**config.mk**
```make
export PLATFORM = ihp-sg13g2
export DESIGN_NAME = opti_sos_cascade_ctrl
export DESIGN_NICKNAME = d
export VERILOG_FILES = /design/src/rtl/opti_sos_cascade_ctrl.sv
export SDC_FILE = /design/constraint.sdc
export NUM_CORES = 1
export LEC_CHECK = 0
export ABC_AREA = 1
export BUFFER_PORTS_ARGS = -buffer_cell sg13g2_buf_4
export CAP_MARGIN = 0
export CELL_PAD_IN_SITES_DETAIL_PLACEMENT = 0
export CELL_PAD_IN_SITES_GLOBAL_PLACEMENT = 1
export CORE_ASPECT_RATIO = 1.75
export CORE_MARGIN = 25
export CORE_UTILIZATION = 40
export DETAILED_ROUTE_END_ITERATION = 12
export GPL_TIMING_DRIVEN = 0
export HOLD_SLACK_MARGIN = 0.03
export PLACE_DENSITY_LB_ADDON = 0.1
export SLEW_MARGIN = 0
export SYNTH_ARGS = -nofsm -noshare
export SYNTH_HDL_FRONTEND = slang
export SYNTH_SLANG_ARGS = --single-unit
```
**constraint.sdc**
```tcl
create_clock -name clk -period 1.3 [get_ports clk]
set_input_delay 0.26 -clock clk [delete_from_list [all_inputs] [get_ports clk]]
set_output_delay 0.26 -clock clk [all_outputs]
set_load 0.005 [all_outputs]
```
**src/rtl/opti_sos_cascade_ctrl.sv**
```systemverilog
// Sequencer that time-multiplexes one opti_sos_stage across NUM_SECTIONS biquad
// sections, owning the coefficient bank and gain register.
module opti_sos_cascade_ctrl #(
  parameter int unsigned NUM_SECTIONS = 4,
  parameter int unsigned TIMEOUT_CYC  = 64
) (
  input  logic        clk,
  input  logic        rst,
  input  logic        in_valid,
  output logic        in_ready,
  input  logic [15:0] in_data,
  output logic        out_valid,
  input  logic        out_ready,
  output logic [15:0] out_data,
  input  logic        cfg_wr_en,
  input  logic [2:0]  cfg_wr_sec,
  input  logic [2:0]  cfg_wr_sel,
  input  logic [15:0] cfg_wr_data,
  output logic        stg_valid_in,
  output logic [15:0] stg_data_in,
  output logic        stg_is_last,
  output logic [15:0] stg_gain,
  output logic [15:0] stg_b0,
  output logic [15:0] stg_b1,
  output logic [15:0] stg_b2,
  output logic [15:0] stg_a1,
  output logic [15:0] stg_a2,
  input  logic        stg_valid_out,
  input  logic [15:0] stg_data_out,
  output logic        busy,
  output logic [2:0]  sec_idx,
  output logic        err_timeout,
  output logic        err_cfg
);

  typedef enum logic [1:0] {S_IDLE, S_ISSUE, S_WAIT, S_OUTPUT} state_t;

  localparam int unsigned TW       = $clog2(TIMEOUT_CYC + 1);
  localparam logic [2:0]  LAST_SEC = 3'(NUM_SECTIONS - 1);
  localparam logic [15:0] GAIN_ONE = 16'h2000;

  state_t        state_q, state_d;
  logic [15:0]   work_q, work_d;
  logic [15:0]   out_data_q, out_data_d;
  logic [15:0]   gain_q, gain_d;
  logic [2:0]    sec_q, sec_d;
  logic [TW-1:0] tmo_q, tmo_d;
  logic          out_valid_q, out_valid_d;
  logic          svo_prev_q;
  logic          err_timeout_q, err_timeout_d;
  logic          err_cfg_q, err_cfg_d;
  logic [15:0]   coef_q [8][5];
  logic [15:0]   coef_d [8][5];

  logic accept, done, timed_out;

  // Completion is the rising edge of the stage valid, so a held level counts once.
  assign accept    = (state_q == S_IDLE) && in_valid;
  assign done      = stg_valid_out && !svo_prev_q;
  assign timed_out = (tmo_q == TW'(TIMEOUT_CYC - 1));

  always_ff @(posedge clk) begin
    if (rst) begin
      state_q       <= S_IDLE;
      work_q        <= '0;
      out_data_q    <= '0;
      gain_q        <= GAIN_ONE;
      sec_q         <= '0;
      tmo_q         <= '0;
      out_valid_q   <= 1'b0;
      svo_prev_q    <= 1'b0;
      err_timeout_q <= 1'b0;
      err_cfg_q     <= 1'b0;
      coef_q        <= '{default: '0};
    end else begin
      state_q       <= state_d;
      work_q        <= work_d;
      out_data_q    <= out_data_d;
      gain_q        <= gain_d;
      sec_q         <= sec_d;
      tmo_q         <= tmo_d;
      out_valid_q   <= out_valid_d;
      svo_prev_q    <= stg_valid_out;
      err_timeout_q <= err_timeout_d;
      err_cfg_q     <= err_cfg_d;
      coef_q        <= coef_d;
    end
  end

  always_comb begin
    state_d = state_q;
    case (state_q)
      S_IDLE:   if (in_valid) state_d = S_ISSUE;
      S_ISSUE:  state_d = S_WAIT;
      S_WAIT: begin
        if (done)           state_d = (sec_q == LAST_SEC) ? S_OUTPUT : S_ISSUE;
        else if (timed_out) state_d = S_IDLE;
      end
      S_OUTPUT: if (out_ready) state_d = S_IDLE;
      default:  state_d = S_IDLE;
    endcase
  end

  always_comb begin
    work_d        = work_q;
    out_data_d    = out_data_q;
    out_valid_d   = out_valid_q;
    sec_d         = sec_q;
    tmo_d         = tmo_q;
    err_timeout_d = err_timeout_q;
    case (state_q)
      S_IDLE: if (in_valid) begin
        work_d = in_data;
        sec_d  = '0;
      end
      S_ISSUE: tmo_d = '0;
      S_WAIT: begin
        if (done) begin
          work_d = stg_data_out;
          if (sec_q == LAST_SEC) begin
            out_data_d  = stg_data_out;
            out_valid_d = 1'b1;
          end else begin
            sec_d = sec_q + 3'd1;
          end
        end else if (timed_out) begin
          err_timeout_d = 1'b1;
        end else begin
          tmo_d = tmo_q + 1'b1;
        end
      end
      S_OUTPUT: if (out_ready) out_valid_d = 1'b0;
      default: ;
    endcase
  end

  always_comb begin
    gain_d    = gain_q;
    coef_d    = coef_q;
    err_cfg_d = err_cfg_q;
    if (cfg_wr_en) begin
      if ((state_q != S_IDLE) || accept || (cfg_wr_sel >= 3'd6)) begin
        err_cfg_d = 1'b1;
      end else if (cfg_wr_sel == 3'd5) begin
        gain_d = cfg_wr_data;
      end else if (32'(cfg_wr_sec) < NUM_SECTIONS) begin
        coef_d[cfg_wr_sec][cfg_wr_sel] = cfg_wr_data;
      end
    end
  end

  always_comb begin
    in_ready     = (state_q == S_IDLE);
    busy         = (state_q != S_IDLE);
    stg_valid_in = (state_q == S_ISSUE);
  end

  assign out_valid   = out_valid_q;
  assign out_data    = out_data_q;
  assign stg_data_in = work_q;
  assign stg_is_last = (sec_q == LAST_SEC);
  assign stg_gain    = gain_q;
  assign stg_b0      = coef_q[sec_q][0];
  assign stg_b1      = coef_q[sec_q][1];
  assign stg_b2      = coef_q[sec_q][2];
  assign stg_a1      = coef_q[sec_q][3];
  assign stg_a2      = coef_q[sec_q][4];
  assign sec_idx     = sec_q;
  assign err_timeout = err_timeout_q;
  assign err_cfg     = err_cfg_q;

endmodule

```
; Word-level counts from Yosys, hierarchy flattened
; Cells that the tools add are included.
[totals]
ff_bits = 704
in_bits = 60
out_inout_bits = 138
elab_cells = 129
[classes]
addsub = 2
n_lt_le_gt_ge = 7
eq_ne = 14
mux = 28
bitwise_logic = 6
n_reduce_logical = 22
[op_table]
columns = cell, n
row1 = 640-bit bitwise mux, 1
row2 = 80-bit binary-select mux with 3-bit select, 1
row3 = 80-bit demux with 3-bit select, 1
row4 = 80-bit 2-to-1 mux, 3
row5 = 16-bit demux with 3-bit select, 1
row6 = 16-bit 2-to-1 mux, 3
row7 = 16-bit one-hot mux with 2 select lines, 1
row8 = 3-bit AND reduction, 6
row9 = 7-bit 2-to-1 mux, 2
row10 = 2-bit != test (second input constant), 7
row11 = 7-bit one-hot mux with 2 select lines, 1
row12 = 4-bit greater-or-equal comparator (second input constant), 3
row13 = 3-bit inverter with 4-bit output, 3
row14 = 4-bit AND reduction, 3
row15 = 2-bit 2-to-1 mux, 5
row16 = 3-bit 2-to-1 mux, 3
row17 = 4-bit by 1-bit less-than comparator with 1-bit output (second input constant), 2
row18 = 2-bit one-hot mux with 4 select lines, 1
row19 = 2-bit nonzero test, 4
row20 = 7-bit by 1-bit adder with 7-bit output (second input constant), 1
row21 = 7-bit by 6-bit == test with 1-bit output (second input constant), 1
row22 = 3-bit one-hot mux with 2 select lines, 1
row23 = 2-bit == test (second input constant), 2
row24 = 1-bit logical AND, 4
row25 = other kinds (14), 19

; Longest topological paths before layout
; Gate-level depths: netlist of the first run.
[logic_depth]
word_depth = 8
mapped_depth = 12
ltp_nobuf = 8

; Worst setup path before layout of the first run
; No wires, ideal clock.
[synth_timing]
kind = input-to-reg
from = input cfg_wr_sel[2]
to = register coef_q[565] in the netlist's numbering
setup_ns = 0.119
arrival_time_ns = 1.215
t_required_ns = 1.181
setup_slack_ns = -0.035
stages = 11
path_buffers = 5
cell_sequence = buf_1 > nand2_1 > nand3_1 > nor3_2 > buf_8 > buf_16 > nand3_1 > buf_4 > buf_16 > nand2b_2 > nor2b_2
[synth_between]
elab_chain_len = 8
elab_cells_between_ends = 15
classes_between = 3 x order compare / 1 x eq/ne / 5 x mux / 3 x bitwise / 3 x reduce/logical
[synth_lines]
columns = item, line
row1 = "start, declared", 17  ; input logic [2:0] cfg_wr_sel,
row2 = 3-bit inverter with 4-bit output (implied by the code), 147  ; coef_d[cfg_wr_sec][cfg_wr_sel] = cfg_wr_data;
row3 = 4-bit greater-or-equal comparator (implied by the code) or 4-bit by 1-bit less-than comparator with 1-bit output (tied branches), 147
row4 = 1-bit logical AND (implied by the code), 147
row5 = 16-bit 2-to-1 mux (implied by the code), 147
row6 = 16-bit demux with 3-bit select, 147
row7 = 80-bit 2-to-1 mux (implied by the code), 147
row8 = 80-bit demux with 3-bit select, 147
row9 = 640-bit bitwise mux, 147
row10 = "end signal, assigned", 86  ; coef_q <= coef_d;
row11 = "end, declared", 52  ; logic [15:0] coef_q [8][5];
; Parallel ways exist; a longest one is shown, timed or not.
; A chain may end at the register's enable or synchronous reset.

; Worst setup path in the final report of the first run
[layout_timing]
from = register sec_q[0] (netlist: sec_idx[0])
to = output stg_b2[1]
[layout_between]
elab_chain_len = 4
[layout_lines]
columns = item, line
row1 = "start, declared", 46  ; logic [2:0] sec_q, sec_d;
row2 = "start signal, assigned", 68  ; sec_q <= '0;
row3 = "start signal, assigned", 80  ; sec_q <= sec_d;
row4 = 3-bit inverter with 4-bit output (implied by the code), 165  ; assign stg_b2 = coef_q[sec_q][2];
row5 = 80-bit binary-select mux with 3-bit select, 165
row6 = 80-bit 2-to-1 mux (2 in a row), -
row7 = "end, declared", 25  ; output logic [15:0] stg_b2,
; No other way between the ends. The select of a mux whose other input is x is not followed.

==> impl_metrics.ini, run 1 <==
[worst_hold_path]
holdPathStages = 3
hold_path.class = input port to flop

[finish]
seq_area_um2 = 18800
finalInstanceArea_um2 = 59600
final_layout_size_suffix_gt1_share_pct = 25.7
multiInputGateArea_um2 = 18100
area_growth_pct = 48.2
nFillCells = 5172
antennaDiodeCount = 0
nNetsFinal = 3796

[routing]
num_vias = 23900
wl_per_cell_um = 42.0
drc_errors = 0
initialDrtViolationCount = 2351
vias_per_cell = 6.39
drt-total-wl_mm = 157
first_pass_iters = 5
drtAntennaViolNets = 0

[timing]
min_period_ps = 1820
rsz0062_at_grt = true
hold_slack_ps = 134
finalCritPeriodShare_pct = 140
setup_tns_ps = -152580
slew_viol_final = 0
drv_fanout = 0
final.setup_skew_ps = 6.78
setup_ws_ps = -522
maxSlewHeadroom_pct = 77.2
worst_pin_slew_ps = 571
fmax_mhz = 549
hold_violations = 0
setup_viol = 419

[floorplan]
ios = 198
fp.dieW_um = 290
die_area_um2 = 136000
initial_utilization_pct = 40.5
die_h_um = 470
nWellTaps = 0
std_cell_rows = 110
coreArea_um2 = 99400

[outcome]
outcome = complete, but fails checks
failed_checks = setup timing

[grt]
grt_pass1_wl_mm = 207
grt_overflow_total = 0
grt_usage_pct = 14.4
grt_max_degree = 11
antenna_found_initial = 2
grt_pass1_vias = 22400

[setup_path]
endpoint_kind = output pin
worst-setup-path-type = flop to output pin
crit_required_ps = 1040
reg2regPathDepth = 18
critPathArrivalTime_ps = 1560
cp_max_fo = 8
worst_setup_path_start_kind = flop

[synthesis]
ys_types = 27
yosysMostFrequentCell = dfrbpq_1
synthFlopType = dfrbpq_1
synth_seq_cells = 384
synth_top_area_cell = dfrbpq_1
syn_inst = 2670
yosysWarnings = 1
yosysSeqAreaShare_pct = 46.7
synth_area_leaders = dfrbpq_1 47%, nand4_1 8.7%, nand2_1 6.9%, nor2b_1 5.9%, nand2b_1 5.0%
synth.avg_cell_area_um2 = 15.1
syn_area_um2 = 40200
yosys-top-cells-count = 384 x dfrbpq_1, 381 x nand2_1, 321 x nand4_1
synth_top_area_share_pct = 46.7

[placement]
dp_hpwl_mm = 125
globalplace.congestion = 0.552
io_buffers = 194
placed_cell_area_um2 = 47800

[pwr]
p_total_mw = 30.6
vdd_ir_drop_max_mv = 11.5
power.leakage_nw = 3060
power_density_nw_per_um2 = 512

[clock_network]
cts_tree = built
htree_levels = 3
insertion_delay_ps = 290
postCtsHoldBufs = 0
cts_root_buf = buf_16
clockBufferDepth = 3
clk_pin_slew_ps = 20
numClockSinks = 384
numCtsBuffers = 57

[job]
max-cap-violations = 0
[final timing paths]
check,from,endpoint,slack [ps]
worst max-delay path,sec_idx[0]$_SDFFE_PP0P_,stg_b2[1],-520
worst max register to register,state_q[0]$_SDFFE_PP0P_,coef_q[434]$_SDFFE_PP0P_,-500
worst min-delay path,stg_valid_out,svo_prev_q$_SDFF_PP0_,130
worst min register to register,err_timeout$_SDFFE_PP0P_,err_timeout$_SDFFE_PP0P_,300
[power breakdown]
part / internal, mW / total (mW) / switching [mW]
clock: 6.38 / 10.1 / 3.74
sequential: 16.2 / 16.3 / 0.0618
combinational: 1.78 / 4.18 / 2.40
total: 24.4 / 30.6 / 6.20
[worst max-delay path, stage by stage, from the launching register on]
cell      delay [ps]
dfrbpq_2         190
buf_8            100
inv_2             80
buf_4            110
buf_8            100
o21ai_1          370
a21oi_2          210
buf_8            120
[kinds of logic after synthesis]
family | after synthesis | synth area share, %
other cells | 1 | 0.0180
flops | 384 | 46.7
buf+inv | 443 | 10.4
simple gates | 1466 | 33.4
compound gates | 376 | 9.48
[routing by layer]
| metal | wire length (um) | up-vias | global-route usage [%] |
|---|---|---|---|
| Metal4 | 24100 | 55 | 5.30 |
| Metal5 | 548 | - | 0.0376 |
| Metal1 | - | 11100 | - |
| Metal3 | 59400 | 1489 | 19.6 |
| Metal2 | 72700 | 11300 | 34.8 |
[repair_timing]
| action | 4_1_cts | 5_1_grt |
|---|---|---|
| setup buffers | 59 | 137 |
| endpoints found under the setup margin | 459 | 463 |
| pin swaps | 42 | 54 |
| resized for setup | 536 | 492 |
[sequential cells by signal, indices dropped and copies added (netlist names)]
| name | count |
|---|---|
| coef_q | 320 |
| out_data | 16 |
| stg_data_in | 16 |
| stg_gain | 16 |
| tmo_q | 7 |
| sec_idx | 3 |
| state_q | 2 |
| err_cfg | 1 |
| err_timeout | 1 |
| out_valid | 1 |
| svo_prev_q | 1 |
[layout by cell type (no fill, tap or decap), types with 2 or more instances in the layout]
| master | synthesis | layout |
|---|---|---|
| tiehi | 1 | 384 |
| dfrbpq_1 | 384 | 381 |
| nand2_1 | 381 | 359 |
| buf_1 | 193 | 347 |
| nand4_1 | 321 | 321 |
| nand2b_1 | 220 | 220 |
| nor2b_1 | 263 | 217 |
| buf_4 | 40 | 216 |
| buf_16 | 10 | 209 |
| buf_8 | 29 | 145 |
| inv_1 | 138 | 131 |
| o21ai_1 | 129 | 129 |
| nor2b_2 | 60 | 106 |
| a21oi_1 | 167 | 88 |
| a21oi_2 | 0 | 79 |
| a221oi_1 | 72 | 72 |
| nor2_1 | 107 | 72 |
| buf_2 | 33 | 69 |
| nand2_2 | 39 | 61 |
| nor2_2 | 1 | 36 |
| nand3_1 | 31 | 31 |
| nand2b_2 | 22 | 22 |
| nor3_1 | 14 | 13 |
| a22oi_1 | 8 | 8 |
| nor3_2 | 3 | 4 |
| inv_4 | 0 | 3 |
| inv_2 | 0 | 3 |
| dfrbpq_2 | 0 | 3 |
| and3_1 | 2 | 2 |
[per-stage QoR]
stage                     util (%)  setup slack, ps  cells
after floorplan                  -            -12.3   3053
after global placement        46.1             -909   3247
after detailed placement      48.1            -1690   3512
after CTS                     54.9             -562   3625
after global routing          60.0             -656   3734
final                         60.0             -522   3734
[layout make-up]
type	instances	area share (%)
Sequential cell	384	31.6
Multi-Input combinational cell	1842	30.3
Timing Repair Buffer	638	20.0
Buffer	291	7.79
Tie cell	384	4.67
Clock buffer	57	4.34
Inverter	138	1.32
Power figures use the tool's default switching activity.
==> run 2: changes to the inputs <==
--- a/config.mk
+++ b/config.mk
@@ -12,10 +12,9 @@
 export CELL_PAD_IN_SITES_GLOBAL_PLACEMENT = 1
 export CORE_ASPECT_RATIO = 1.75
 export CORE_MARGIN = 25
-export CORE_UTILIZATION = 40
+export CORE_UTILIZATION = 45
 export DETAILED_ROUTE_END_ITERATION = 12
 export GPL_TIMING_DRIVEN = 0
-export HOLD_SLACK_MARGIN = 0.03
 export PLACE_DENSITY_LB_ADDON = 0.1
 export SLEW_MARGIN = 0
 export SYNTH_ARGS = -nofsm -noshare
==> constraint.sdc (replaced) <==
create_clock -name clk -period 1.7 [get_ports clk]
set_input_delay 0.34 -clock clk [delete_from_list [all_inputs] [get_ports clk]]
set_output_delay 0.34 -clock clk [all_outputs]
set_load 0.005 [all_outputs]
==> run 2 against run 1 <==
Non-clock buffer count decreased by 92. Critical path depth is 4 higher. Total power decreased by 25%. Clock skew is essentially flat. First-iteration DRC count down 2.6%. Via count decreased by 1.4%. Cell count is 2.5% lower. Worst hold slack better by 82 ps. The flow still finishes with violations (setup timing). Register-to-register slack gained 520 ps. Core utilization grew 2.2 points. Critical endpoint is now stg_b1[15]. Routed wire length down 4.0%. Largest cell class unchanged.
==> impl_metrics.ini, run 2 (synthesized netlist as in run 1, its figures left out) <==
[outcome]
outcome = complete, but fails checks
failed_checks = setup timing

[grt]
grt_max_degree = 9
antenna_found_initial = 1
grt_pass1_wl_mm = 204
grt_overflow_total = 0
grt_pass1_vias = 22400
grt_usage_pct = 15.7

[setup_path]
worst-setup-path-type = flop to output pin
reg2regPathDepth = 15
critPathArrivalTime_ps = 1570
timing.rr.end = coef_q[508]$_SDFFE_PP0P_
worst_setup_path_start_kind = flop
r2r_start = state_q[0]$_SDFFE_PP0P_
endpoint_kind = output pin
crit_required_ps = 1360
cp_max_fo = 8
r2r_slack_ps = 20

[timing]
worst_pin_slew_ps = 524
hold_slack_ps = 217
maxSlewHeadroom_pct = 79.1
setup_viol = 82
fmax_mhz = 523
min_period_ps = 1910
rsz0062_at_grt = true
final.setup_skew_ps = 6.93
drv_fanout = 0
setup_ws_ps = -211
finalCritPeriodShare_pct = 112
slew_viol_final = 0
hold_violations = 0
setup_tns_ps = -10630

[finish]
nFillCells = 4654
finalInstanceArea_um2 = 55100
nNetsFinal = 3704
seq_area_um2 = 18800
layout_commonest_cell = tiehi
final_cell_mix = 384 x tiehi, 380 x dfrbpq_1, 375 x nand2_1, 329 x buf_1, 321 x nand4_1
antennaDiodeCount = 0
multiInputGateArea_um2 = 17800
regMostFlops = coef_q
layoutNonFillerInstCount = 3642
post-route-util_pct = 62.2
final_layout_size_suffix_gt1_share_pct = 22.0
largest_reg_flops = 320
area_growth_pct = 37.0

[placement]
dp_hpwl_mm = 121
dp_cells = 3513
placed_cell_area_um2 = 47800
globalplace.congestion = 0.562
dp_slack_ps = -1260
io_buffers = 194

[floorplan]
fp.dieW_um = 276
std_cell_rows = 104
coreArea_um2 = 88700
die_area_um2 = 123000
initial_utilization_pct = 45.4
die_h_um = 446
nWellTaps = 0
ios = 198

[worst_hold_path]
hold_end = svo_prev_q$_SDFF_PP0_
hold_path.class = input port to flop
holdPathStages = 3
hp-start = stg_valid_out

[clock_network]
clk_pin_slew_ps = 30
postCtsHoldBufs = 0
cts_tree = built
numCtsBuffers = 57
htree_levels = 3
clockBufferDepth = 3
insertion_delay_ps = 290
numClockSinks = 384
cts_root_buf = buf_16

[routing]
num_vias = 23500
drt-total-wl_mm = 150
initialDrtViolationCount = 2289
first_pass_iters = 5
wl_per_cell_um = 41.3
vias_per_cell = 6.46
drtAntennaViolNets = 0
drc_errors = 0

[job]
max-cap-violations = 0

[pwr]
p_total_mw = 23.1
power.leakage_nw = 2540
power_density_nw_per_um2 = 418
vdd_ir_drop_max_mv = 14.3
run 2: cell types whose count changed in the layout (fill, tap and decap cells not counted), moves of 19 or more:
cell     delta
nor2b_1    +43
buf_8      -62
nor2b_2    -43
buf_2      +19
buf_16     -75
buf_4      +44
run 2: power breakdown:
group / internal, mW / switching, mW
clock: 4.88 / 2.84
sequential: 12.4 / 0.0465
combinational: 1.17 / 1.75
run 2: critical path, stage by stage (launching register included):
cell and delay, ps:
dfrbpq_2 190, buf_8 90, buf_16 80, buf_16 80, buf_4 80, buf_16 70, buf_16 80, o21ai_1 110
a21oi_2 80, a221oi_1 240, nor2_1 90, buf_4 90
run 2: final cells by class:
class                      count  area share, %
buffer                       299           7.80
clock buffer                  57           4.69
inverter                     138           1.41
multi-input combinational   1842           32.2
sequential                   384           34.1
tie                          384           5.05
timing repair buffer         538           14.7
run 2: worst max path at each step:
stage	startpoint	end	slack [ps]	cells past startpoint
floorplan	cfg_wr_sel[2]	coef_q[565]$_SDFFE_PP0P_	290	11
global placement	sec_idx[0]$_SDFFE_PP0P_	stg_b2[10]	-530	7
detailed placement	in_valid	coef_q[396]$_SDFFE_PP0P_	-1260	14
CTS	sec_idx[0]$_SDFFE_PP0P_	stg_a2[1]	-250	10
global route	sec_idx[0]$_SDFFE_PP0P_	stg_b2[3]	-320	11
finish	sec_idx[0]$_SDFFE_PP0P_	stg_b1[15]	-210	11
run 2: what timing repair did:
| item | CTS | global route |
|---|---|---|
| setup buffers | 43 | 38 |
| gates resized for setup | 456 | 159 |
| endpoints found under the setup margin | 387 | 386 |
| pin swaps | 54 | 44 |
run 2: per-layer routing:
metal | part of all wire, % | GRT usage [%] | vias up | wire length [um]
Metal1 | - | - | 10900 | -
Metal2 | 46 | 38.6 | 11100 | 69800
Metal3 | 38 | 21.0 | 1506 | 56700
Metal4 | 16 | 5.77 | 38 | 23500
Metal5 | 0.31 | 0.0363 | - | 464
==> run 3: changes to the inputs <==
--- a/config.mk
+++ b/config.mk
@@ -11,7 +11,6 @@
 export CELL_PAD_IN_SITES_DETAIL_PLACEMENT = 0
 export CELL_PAD_IN_SITES_GLOBAL_PLACEMENT = 1
 export CORE_ASPECT_RATIO = 1.75
-export CORE_MARGIN = 25
 export CORE_UTILIZATION = 45
 export DETAILED_ROUTE_END_ITERATION = 12
 export GPL_TIMING_DRIVEN = 0
==> run 3 against run 2 <==
The run still ends with setup timing unresolved. Total power increased by 0.13%. Combinational power increased by 1%. Cell count increased by 1.2%. Clock-buffer cell count unchanged. Die area decreased by 8.6%. Fmax decreased by 1.1%. Clock skew decreased by 0.78 ps. Critical endpoint is now stg_a1[15]. Largest cell class unchanged.
==> impl_metrics.ini, run 3 (synthesized netlist as in run 1, its figures left out) <==
[outcome]
outcome = complete, but fails checks
failed_checks = setup timing

[placement]
dp_slack_ps = -1320
io_buffers = 194
dp_hpwl_mm = 119
globalplace.congestion = 0.575
placed_cell_area_um2 = 47800
dp_cells = 3513

[timing]
final.setup_skew_ps = 6.15
finalCritPeriodShare_pct = 114
setup_ws_ps = -231
slew_viol_final = 0
maxSlewHeadroom_pct = 78.7
setup_viol = 87
hold_violations = 0
worst_pin_slew_ps = 534
setup_tns_ps = -12360
fmax_mhz = 518
drv_fanout = 0
rsz0062_at_grt = true
hold_slack_ps = 211
min_period_ps = 1930

[floorplan]
initial_utilization_pct = 45.4
die_h_um = 431
coreArea_um2 = 88700
die_area_um2 = 112000
nWellTaps = 0
std_cell_rows = 104
ios = 198
fp.dieW_um = 261

[routing]
drtAntennaViolNets = 0
wl_per_cell_um = 40.6
num_vias = 24000
drt-total-wl_mm = 150
first_pass_iters = 5
initialDrtViolationCount = 2776
drc_errors = 0
vias_per_cell = 6.50

[grt]
grt_pass1_wl_mm = 201
grt_usage_pct = 17.0
grt_overflow_total = 0
antenna_found_initial = 1
grt_pass1_vias = 22400
grt_max_degree = 9

[setup_path]
crit_required_ps = 1360
slowest_stage = a221oi_1
critPathTopFamily = buffers and inverters
crit_buf_inv = 8
max_stage_delay_ps = 310
worstPathCellList = buf_8, buf_16, inv_8, buf_16, nor2_2, buf_8, buf_16, buf_16, a221oi_1, nor2_1, buf_4
cp_max_fo = 8
critPathArrivalTime_ps = 1590
worst-setup-path-type = flop to output pin
path_common_cell = buf_16
worst_setup_path_start_kind = flop
endpoint_kind = output pin

[pwr]
vdd_ir_drop_max_mv = 11.6
power.leakage_nw = 2500
p_total_mw = 23.1
power_density_nw_per_um2 = 407

[clock_network]
cts_root_buf = buf_16
cts_tree = built
clk_pin_slew_ps = 20
numClockSinks = 384
clockBufferDepth = 3
numCtsBuffers = 57
insertion_delay_ps = 290
htree_levels = 3

[job]
max-cap-violations = 0

[finish]
antennaDiodeCount = 0
layout_commonest_cell = tiehi
largest_reg_flops = 320
layoutNonFillerInstCount = 3685
regMostFlops = coef_q
final_cell_mix = 384 x tiehi, 380 x dfrbpq_1, 374 x nand2_1, 352 x buf_1, 321 x nand4_1
post-route-util_pct = 64.0
area_growth_pct = 41.0
nNetsFinal = 3747
final_layout_size_suffix_gt1_share_pct = 22.5
finalInstanceArea_um2 = 56700
nFillCells = 4502

[worst_hold_path]
hold_path.class = input port to flop
[run 3: changes by cell type in the layout (fill, tap and decap cells not counted), moves of 6 or more]
cell,previous run,this run
buf_1,329,352
nor2b_1,260,251
buf_16,134,164
buf_4,260,238
nor2b_2,63,72
buf_8,83,101
buf_2,88,82
[run 3: area by class of cell]
| type | count | area (um2) | area share, % |
|---|---|---|---|
| tie | 384 | 2790 | 4.91 |
| inverter | 138 | 777 | 1.37 |
| multi-input combinational | 1842 | 17800 | 31.4 |
| timing repair buffer | 589 | 9700 | 17.1 |
| sequential | 384 | 18800 | 33.2 |
| buffer | 291 | 4290 | 7.55 |
| clock buffer | 57 | 2590 | 4.56 |
[run 3: timing repair]
action | 4_1_cts | 5_1_grt
pin swaps | 56 | 53
gates resized for setup | 498 | 236
endpoints found under the hold margin | 0 | 0
endpoints found under the setup margin | 397 | 400
hold buffers | 0 | 0
setup buffers | 56 | 83
[run 3: worst paths after layout]
path | slack [ps] | start | endpoint | depth (start not counted)
min | 210 | stg_valid_out | svo_prev_q$_SDFF_PP0_ | 3
max | -230 | sec_idx[1]$_SDFFE_PP0P_ | stg_a1[15] | 11
max reg2reg | -30 | state_q[1]$_SDFFE_PP0P_ | coef_q[458]$_SDFFE_PP0P_ | 16
min reg2reg | 290 | err_cfg$_SDFFE_PP0P_ | err_cfg$_SDFFE_PP0P_ | 2
[run 3: report_power, final]
part           total (mW)  switching, mW  internal, mW
sequential           12.4         0.0460          12.4
combinational        2.96           1.76          1.20
clock                7.71           2.83          4.88
total                23.1           4.63          18.5
[run 3: worst min-delay path, stage by stage]
cell    delay (ps)
buf_4           60
inv_1           40
nor2_1          30
[run 3: per-layer routing]
layer   GRT usage (%)  share of wire (%)  routed length (um)  vias up
Metal1              -                  -                   -    11000
Metal2           41.9                 46               68700    11300
Metal3           22.4                 37               56000     1643
Metal4           6.41                 16               24300       60
Metal5          0.104               0.34                 503        -
